[config.mk]
export PLATFORM = ihp-sg13g2
export DESIGN_NAME = instr_sequencer
export DESIGN_NICKNAME = d
export VERILOG_FILES = /design/src/rtl/instr_sequencer.sv
export SDC_FILE = /design/constraint.sdc
export NUM_CORES = 1
export LEC_CHECK = 0
export BUFFER_PORTS_ARGS = -buffer_cell sg13g2_buf_4
export CELL_PAD_IN_SITES_DETAIL_PLACEMENT = 1
export CELL_PAD_IN_SITES_GLOBAL_PLACEMENT = 2
export CORE_MARGIN = 35
export CORE_UTILIZATION = 30
export DETAILED_ROUTE_END_ITERATION = 10
export PLACE_DENSITY_LB_ADDON = 0.1
export REMOVE_ABC_BUFFERS = 1
export SETUP_SLACK_MARGIN = 0.15
export SYNTH_ARGS = -nofsm -noshare
export SYNTH_HDL_FRONTEND = slang
export SYNTH_SLANG_ARGS = --single-unit
[constraint.sdc]
create_clock -name clk -period 2.4 [get_ports clk]
set_clock_uncertainty 0.1 [all_clocks]
set_input_delay 0.12 -clock clk [delete_from_list [all_inputs] [get_ports clk]]
set_output_delay 0.12 -clock clk [all_outputs]
set_load 0.05 [all_outputs]
[src/rtl/instr_sequencer.sv]
`default_nettype none
// ============================================================================
//  Module      : instr_sequencer
//  Description : Moore FSM that sequences fetch / decode / execute for the
//                16-bit CPU. Drives the PC/RAM/IR unit and the register-file
//                / ALU datapath control strobes. Outputs are a pure function
//                of the current state; IR only steers the next state.
//  Revision    : 1.0 - initial release
// ----------------------------------------------------------------------------
//  Ports
//    clk                      in   rising-edge clock
//    reset                    in   asynchronous reset, active low
//    IR[15:0]                 in   opc[15:13] op[12:11] Rn[10:8] Rd[7:5] Rm[2:0]
//    incp                     out  PC <= PC + 1
//    execb                    out  evaluate branch condition, take if true
//    msel                     out  1: RAM address = C[7:0], 0: RAM address = PC
//    mwrite                   out  RAM write strobe
//    loadir                   out  IR <= mdata
//    loada/loadb/loadc/loads  out  datapath register enables (loads = status)
//    asel                     out  ALU A input forced to zero
//    bsel                     out  ALU B input = sximm5
//    write                    out  register-file write
//    nsel[2:0]                out  one-hot register select: 001 Rn, 010 Rd, 100 Rm
//    vsel[1:0]                out  writeback source: 00 C, 01 sximm8, 10 mdata, 11 PC
//    halted                   out  high while in HALT
// ============================================================================
module instr_sequencer #(
  parameter int unsigned RAM_LAT    = 1,    // RAM read latency, 1..3
  parameter bit          UNDEF_HALT = 1'b1  // undefined opcode halts when set
) (
  input  logic        clk,
  input  logic        reset,
  input  logic [15:0] IR,
  output logic        incp,
  output logic        execb,
  output logic        msel,
  output logic        mwrite,
  output logic        loadir,
  output logic        loada,
  output logic        loadb,
  output logic        loadc,
  output logic        loads,
  output logic        asel,
  output logic        bsel,
  output logic        write,
  output logic [2:0]  nsel,
  output logic [1:0]  vsel,
  output logic        halted
);

  localparam logic [4:0] F_ADDR   = 5'd0;
  localparam logic [4:0] F_WAIT   = 5'd1;
  localparam logic [4:0] F_LOAD   = 5'd2;
  localparam logic [4:0] DECODE   = 5'd3;
  localparam logic [4:0] W_IMM    = 5'd4;
  localparam logic [4:0] GET_A    = 5'd5;
  localparam logic [4:0] GET_B    = 5'd6;
  localparam logic [4:0] EXEC     = 5'd7;
  localparam logic [4:0] EXEC_CMP = 5'd8;
  localparam logic [4:0] EXEC_MVN = 5'd9;
  localparam logic [4:0] W_REG    = 5'd10;
  localparam logic [4:0] ADDR     = 5'd11;
  localparam logic [4:0] M_RD     = 5'd12;
  localparam logic [4:0] M_WAIT   = 5'd13;
  localparam logic [4:0] W_MEM    = 5'd14;
  localparam logic [4:0] GET_D    = 5'd15;
  localparam logic [4:0] M_WR     = 5'd16;
  localparam logic [4:0] BRANCH   = 5'd17;
  localparam logic [4:0] HALT     = 5'd18;

  // The wait counter starts at 0 on entry, so the last wait cycle has
  // count RAM_LAT-2. With RAM_LAT=1 the wait states are never entered.
  localparam bit         HAS_WAIT  = (RAM_LAT > 1);
  localparam logic [1:0] WAIT_LAST = HAS_WAIT ? 2'(RAM_LAT - 2) : 2'd0;

  logic [4:0] state_q, state_d;
  logic [1:0] wcnt_q,  wcnt_d;

  logic [2:0] opc;
  logic [1:0] op;
  logic       unused_ir;

  assign opc       = IR[15:13];
  assign op        = IR[12:11];
  assign unused_ir = ^IR[10:0];

  always_ff @(posedge clk or negedge reset) begin
    if (!reset) begin
      state_q <= F_ADDR;
      wcnt_q  <= 2'd0;
    end else begin
      state_q <= state_d;
      wcnt_q  <= wcnt_d;
    end
  end

  // Next-state logic. IR is held stable by the datapath for the whole
  // instruction, so later phases may look at it again to pick a branch.
  always_comb begin
    state_d = state_q;
    wcnt_d  = wcnt_q;
    case (state_q)
      F_ADDR: begin
        wcnt_d  = 2'd0;
        state_d = HAS_WAIT ? F_WAIT : F_LOAD;
      end
      F_WAIT: begin
        if (wcnt_q == WAIT_LAST) state_d = F_LOAD;
        else                     wcnt_d  = wcnt_q + 2'd1;
      end
      F_LOAD: state_d = DECODE;
      DECODE: begin
        case (opc)
          3'b110:  state_d = W_IMM;
          3'b101:  state_d = GET_A;
          3'b011:  state_d = GET_A;
          3'b100:  state_d = GET_A;
          3'b001:  state_d = BRANCH;
          3'b111:  state_d = HALT;
          default: state_d = UNDEF_HALT ? HALT : F_ADDR;
        endcase
      end
      W_IMM: state_d = F_ADDR;
      GET_A: state_d = (opc == 3'b101) ? GET_B : ADDR;
      // CMP and MVN get their own execute states so the status load and
      // the A-input override stay decoded from state alone.
      GET_B: begin
        case (op)
          2'b01:   state_d = EXEC_CMP;
          2'b11:   state_d = EXEC_MVN;
          default: state_d = EXEC;
        endcase
      end
      EXEC:     state_d = W_REG;
      EXEC_MVN: state_d = W_REG;
      EXEC_CMP: state_d = F_ADDR;
      W_REG:    state_d = F_ADDR;
      ADDR:     state_d = (opc == 3'b011) ? M_RD : GET_D;
      M_RD: begin
        wcnt_d  = 2'd0;
        state_d = HAS_WAIT ? M_WAIT : W_MEM;
      end
      M_WAIT: begin
        if (wcnt_q == WAIT_LAST) state_d = W_MEM;
        else                     wcnt_d  = wcnt_q + 2'd1;
      end
      W_MEM:  state_d = F_ADDR;
      GET_D:  state_d = M_WR;
      M_WR:   state_d = F_ADDR;
      BRANCH: state_d = F_ADDR;
      HALT:   state_d = HALT;
      default: state_d = F_ADDR;
    endcase
  end

  // Moore output decode: everything defaults low.
  always_comb begin
    incp   = 1'b0;
    execb  = 1'b0;
    msel   = 1'b0;
    mwrite = 1'b0;
    loadir = 1'b0;
    loada  = 1'b0;
    loadb  = 1'b0;
    loadc  = 1'b0;
    loads  = 1'b0;
    asel   = 1'b0;
    bsel   = 1'b0;
    write  = 1'b0;
    nsel   = 3'b000;
    vsel   = 2'b00;
    halted = 1'b0;
    case (state_q)
      F_LOAD: begin
        loadir = 1'b1;
        incp   = 1'b1;
      end
      W_IMM: begin
        write = 1'b1;
        nsel  = 3'b001;
        vsel  = 2'b01;
      end
      GET_A: begin
        loada = 1'b1;
        nsel  = 3'b001;
      end
      GET_B: begin
        loadb = 1'b1;
        nsel  = 3'b100;
      end
      EXEC:     loadc = 1'b1;
      EXEC_CMP: begin
        loadc = 1'b1;
        loads = 1'b1;
      end
      EXEC_MVN: begin
        loadc = 1'b1;
        asel  = 1'b1;
      end
      W_REG: begin
        write = 1'b1;
        nsel  = 3'b010;
      end
      ADDR: begin
        bsel  = 1'b1;
        loadc = 1'b1;
      end
      M_RD:   msel = 1'b1;
      M_WAIT: msel = 1'b1;
      W_MEM: begin
        msel  = 1'b1;
        write = 1'b1;
        vsel  = 2'b10;
        nsel  = 3'b010;
      end
      GET_D: begin
        loadb = 1'b1;
        nsel  = 3'b010;
      end
      M_WR: begin
        msel   = 1'b1;
        mwrite = 1'b1;
      end
      BRANCH: execb  = 1'b1;
      HALT:   halted = 1'b1;
      default: ;
    endcase
  end

endmodule
`default_nettype wire

==> impl_results.md, run 1 <==
- Hold_buf cts: 0
- Final period utilization: 0.6199
- Total negative slack: 0 ns
- Final Power: 0.8935 mW
- Syn Inst Count: 124
- Diode count: 0
- Clock Path Buffers: 2
- Sequential standard cell area: 342.9 µm²
- Finished Layout Cells: 153
- Slew Limit Fails: 0
- Clock latency on the worst-skew pair: 0.15 ns
- Max rail drop VDD: 0.004530 V
- DRT Wirelength: 4005 µm
- Die area: 19380 µm²
- IO Pins: 36
- Root Buffer: buf_2
- Power Density: 506.1 nW/µm²
- Crit-path most repeated cell: buf_1
- Post-route cell area: 1765 µm²
- NumNets Final: 172
- Worst r2r path cells: 7
- Min-Delay Path Depth: 3
- Largest net degree at the start of global routing: 9
- Synth Cell Area: 1437 µm²
- Tot GR Track Use: 0.02771
- Crit-path max cell delay: 0.22 ns
- First-pass GRT wire length: 6235 µm
- Clk sinks: 7
- Fmax: 672.2 MHz
- Worst hold path type: primary input to flip-flop
- Multi-input gate area: 929.0 µm²
- DPL Wire Length: 3393 µm
- Final number of setup-violating endpoints: 0
- Max cap viols: 0
- Remaining antenna violation count: 0
- Max-fanout violation count: 0
- Routed WL per cell: 26.18 µm
- Total CTS buffers: 3
- Layout area overhead: 22.85%
- CTS H-tree lvls: 1
- Yosys reg bits: 7
- Outcome: finished clean
- Share of layout cells above drive strength 1: 0.1961
- Initial antenna violation count: 0
- Setup crit end kind: primary output
- Post-route minimum period: 1.488 ns
- IO buf count: 24
- Crit-path cells: buf_1 > buf_1 > buf_1 > nor2_1 > nor2_1 > nor3_1 > buf_4
- Core region area: 4442 µm²
- Vias in the first global route: 957
- # DRC: 0
- Startpoint Class: flip-flop
- Clock transition at path regs: 0.05 ns
- Final hold violation count: 0
- Width of the die: 139.2 µm
- Cts repair resizes: 0
- RSZ-0062 raised after global routing: no
- Slew at the pin closest to its max-slew limit: 0.2172 ns
- Die span in y: 139.2 µm
- Seq/Total Area, Yosys: 0.2387
- Leak: 159.0 nW
- Setup Crit Path Kind: flip-flop to primary output
- Fillers: 357
- Cell Rows: 17
- Worst-path cell with the longest stage delay: dfrbpq_1
- Vias per inst: 5.797
- Starting Density: 0.3235
- Worst R2R Setup Slack: 0.99 ns
- CP required: 2.18 ns
- CTS tree: built
- Synth Area per Inst: 11.59 µm²
- N_taps: 0
- Commonest non-fill, non-tap cell in the layout: buf_4
- DR iter-0 viols: 37
- Number of synthesis warnings: 1
- Postcts setup bufs: 0
- Most frequent cells in the layout: buf_4 (24), nor2_1 (18), buf_1 (11)
- Vias: 887
- DRT Pass-1 Iters: 3
- Worst-path fanout max: 7
- # placed instances: 149
- Routability cong.: 0.4989
- Fin util: 0.3975
- Residual overflow from global routing: 0
- Area post-placement: 1733 µm²
- CP arrival: 1.27 ns
- Yosys cell types: 26
- Max_slew headroom: 0.9134
==> path summary, 6_finish.rpt <==
kind                             from    endpoint
min in group asynchronous       reset  state_q[4]
max reg2reg                state_q[3]  state_q[0]
max in group asynchronous       reset  state_q[3]
min                            IR[13]  state_q[2]
min reg2reg                 wcnt_q[0]   wcnt_q[0]
max                        state_q[3]       loadb
==> layout make-up <==
class | count | area share
multi-input combinational | 101 | 0.5262
timing repair buffer | 35 | 0.2425
clock buffer | 3 | 0.01542
inverter | 6 | 0.01850
sequential | 7 | 0.1942
clock inverter | 1 | 0.003083
==> layer usage <==
layer   vias up  GRT usage  wire length (µm)
Metal5        -          0                 0
Metal4        0          0                12
Metal3        5    0.04473              1778
Metal2      403    0.06848              2214
Metal1      479          -                 -
==> Yosys cell counts, drive strengths merged <==
cell type   n  area [µm²]
and3        1       12.70
inv         6       32.66
nor4        1       10.89
nor3        9       88.91
nor2b       8       76.20
a22oi       7       75.94
nand2b      8       72.58
nand2      10       72.58
a21oi       8       72.58
a221oi      2       29.03
nand3b      3       38.10
xor2        1       14.52
nand3       2       18.14
buf        10       132.5
o21ai       8       72.58
or2         5       45.36
and2        8       72.58
nor2       19       141.5
dfrbpq      7       342.9
or4         1       14.52
==> stage by stage <==
step	hold slack (ns)	worst slack [ns]
floorplan	0.1170	0.4548
global placement	0.1952	1.026
detailed placement	0.2075	0.9953
CTS	0.07394	0.9035
global route	0.07104	0.7894
finish	0.07354	0.9123
==> flip-flops by register name, indices dropped and copies added, names as in the netlist <==
signal and cells:
state_q 5, wcnt_q 2
==> where the power goes <==
group / switching (mW) / internal, mW / total, mW
clock: 0.0264 / 0.0259 / 0.0525
sequential: 0.0308 / 0.208 / 0.238
combinational: 0.385 / 0.218 / 0.603
total: 0.442 / 0.451 / 0.894
==> cells by family after synthesis <==
| group | Yosys count | share of synthesized area |
|---|---|---|
| AND/OR/NAND/NOR | 75 | 0.4622 |
| AO/OA/AOI/OAI | 25 | 0.1741 |
| buffers and inverters | 16 | 0.1149 |
| flip-flops | 7 | 0.2387 |
| XOR/XNOR | 1 | 0.01010 |
==> critical path, delay by kind of cell (launching register included) <==
family                 cells  cell delay (ns)
buffers and inverters      4             0.60
AND/OR/NAND/NOR            3             0.29
flip-flops                 1             0.22
(Power assumes the default switching activity.)
==> run 2: changes to the inputs <==
Settings changed: CORE_UTILIZATION 30 to 25.
Clock period 2.4 ns to 1.3 ns, I/O delays scaled along.
==> impl_results.md, run 2 (synthesized netlist as in run 1, its figures left out) <==
- Clock Path Buffers: 2
- Post-route minimum period: 1.117 ns
- Delay-heaviest family, CP: buffers and inverters
- Share of layout cells above drive strength 1: 0.3554
- Pre-CTS setup slack: 0.1315 ns
- Initial antenna violation count: 0
- DR iter-0 viols: 38
- Most frequent cells in the layout: buf_4 (30), buf_1 (16), nor2_1 (12)
- Die area: 21260 µm²
- DPL Wire Length: 3537 µm
- Total CTS buffers: 3
- CTS tree: built
- N_taps: 0
- Leak: 207.4 nW
- Clock latency on the worst-skew pair: 0.16 ns
- Internal: 1.021 mW
- Worst R2R Setup Slack: 0.19 ns
- Cell Rows: 19
- Outcome: finished clean
- NumNets Final: 185
- Commonest non-fill, non-tap cell in the layout: buf_4
- Buffers plus inverters on the worst setup path: 3
- Vias in the first global route: 980
- DRT Pass-1 Iters: 3
- CP required: 1.13 ns
- Final Power: 1.925 mW
- Residual overflow from global routing: 0
- IO buf count: 24
- Worst hold path type: primary input to async pin
- Vias: 930
- # placed instances: 151
- Slew at the pin closest to its max-slew limit: 0.1510 ns
- Width of the die: 145.8 µm
- Remaining antenna violation count: 0
- Routed WL per cell: 26.48 µm
- Setup Crit Path Kind: flip-flop to primary output
- DRT Wirelength: 4395 µm
- Fmax: 894.9 MHz
- Layout area overhead: 39.77%
- Max-fanout violation count: 0
- Worst-path cell with the longest stage delay: dfrbpq_2
- Max reg flops: 5
- Vias per inst: 5.602
- Post-route cell area: 2009 µm²
- Fin util: 0.3711
- Max_slew headroom: 0.9398
- Setup ws final: 0.1825 ns
- CP arrival: 0.95 ns
- Routability cong.: 0.5038
- Final period utilization: 0.8596
- IO Pins: 36
- Starting Density: 0.2655
- Regs by FF count: state_q (5), wcnt_q (2)
- RSZ-0062 raised after global routing: yes
- Slew Limit Fails: 0
- Switching power: 0.9046 mW
- # DRC: 0
- Worst-path fanout max: 6
- Final hold violation count: 0
- Core region area: 5412 µm²
- Crit-path cells: buf_8 > inv_4 > nor2_2 > a22oi_1 > o21ai_1 > buf_4
- Final number of setup-violating endpoints: 0
- Comb power frac: 0.683
- Tot GR Track Use: 0.02558
- Die span in y: 145.8 µm
- Fillers: 425
- Switching Share: 0.4698
- Clk sinks: 7
- First-pass GRT wire length: 6292 µm
- Worst r2r path cells: 7
- Total negative slack: 0 ns
- Area post-placement: 1751 µm²
- Diode count: 0
- Finished Layout Cells: 166
- WHS: 0.01140 ns
- Largest net degree at the start of global routing: 9
- Levels on crit path: 6
- Power Density: 958.6 nW/µm²
- CTS H-tree lvls: 1
- Startpoint Class: flip-flop
- Share of power burned in registers: 0.246
- Root Buffer: buf_4
- Setup crit end kind: primary output
- Clock network power share: 0.072
- Hold_buf cts: 0
- Most flop-heavy register: state_q
- Crit-path max cell delay: 0.23 ns
- Clock transition at path regs: 0.03 ns
- Max cap viols: 0
- Max rail drop VDD: 0.003256 V
## run 2: power by group through the flow
stage	sequential (mW)	combinational, mW	clock (mW)
floorplan	0.494	0.664	0
global route	0.482	1.43	0.148
global placement	0.462	1.13	0
detailed placement	0.458	1.14	0
CTS	0.466	1.18	0.141
finish	0.473	1.31	0.138
## run 2: final cells by class
class	instances	area [µm²]	share of cell area
flip-flops and latches	7	352.0	0.1752
multi-input cells	101	1002	0.4986
clock inverters	1	5.443	0.002710
repair buffers	48	567.9	0.2827
clock buffers	3	43.55	0.02168
inverters	6	38.10	0.01897
## run 2: metal layers
metal,vias up,track usage,wire length [µm]
Metal1,503,-,-
Metal2,420,0.06733,2623
Metal3,7,0.03794,1735
Metal4,0,0,36
Metal5,-,0,0
## run 2: final timing paths
kind,start,endpoint
max reg2reg,state_q[3],wcnt_q[1]
max,state_q[2],msel
min,reset,state_q[3]
max in group asynchronous,reset,state_q[4]
min reg2reg,wcnt_q[0],wcnt_q[0]
min in group clk,IR[13],state_q[2]
## run 2: timing repair
action / CTS / global route
gates resized for setup: 14 / 17
endpoints found under the hold margin: 0 / 0
pin swaps: 0 / 5
endpoints found under the setup margin: 15 / 16
setup buffers: 0 / 11
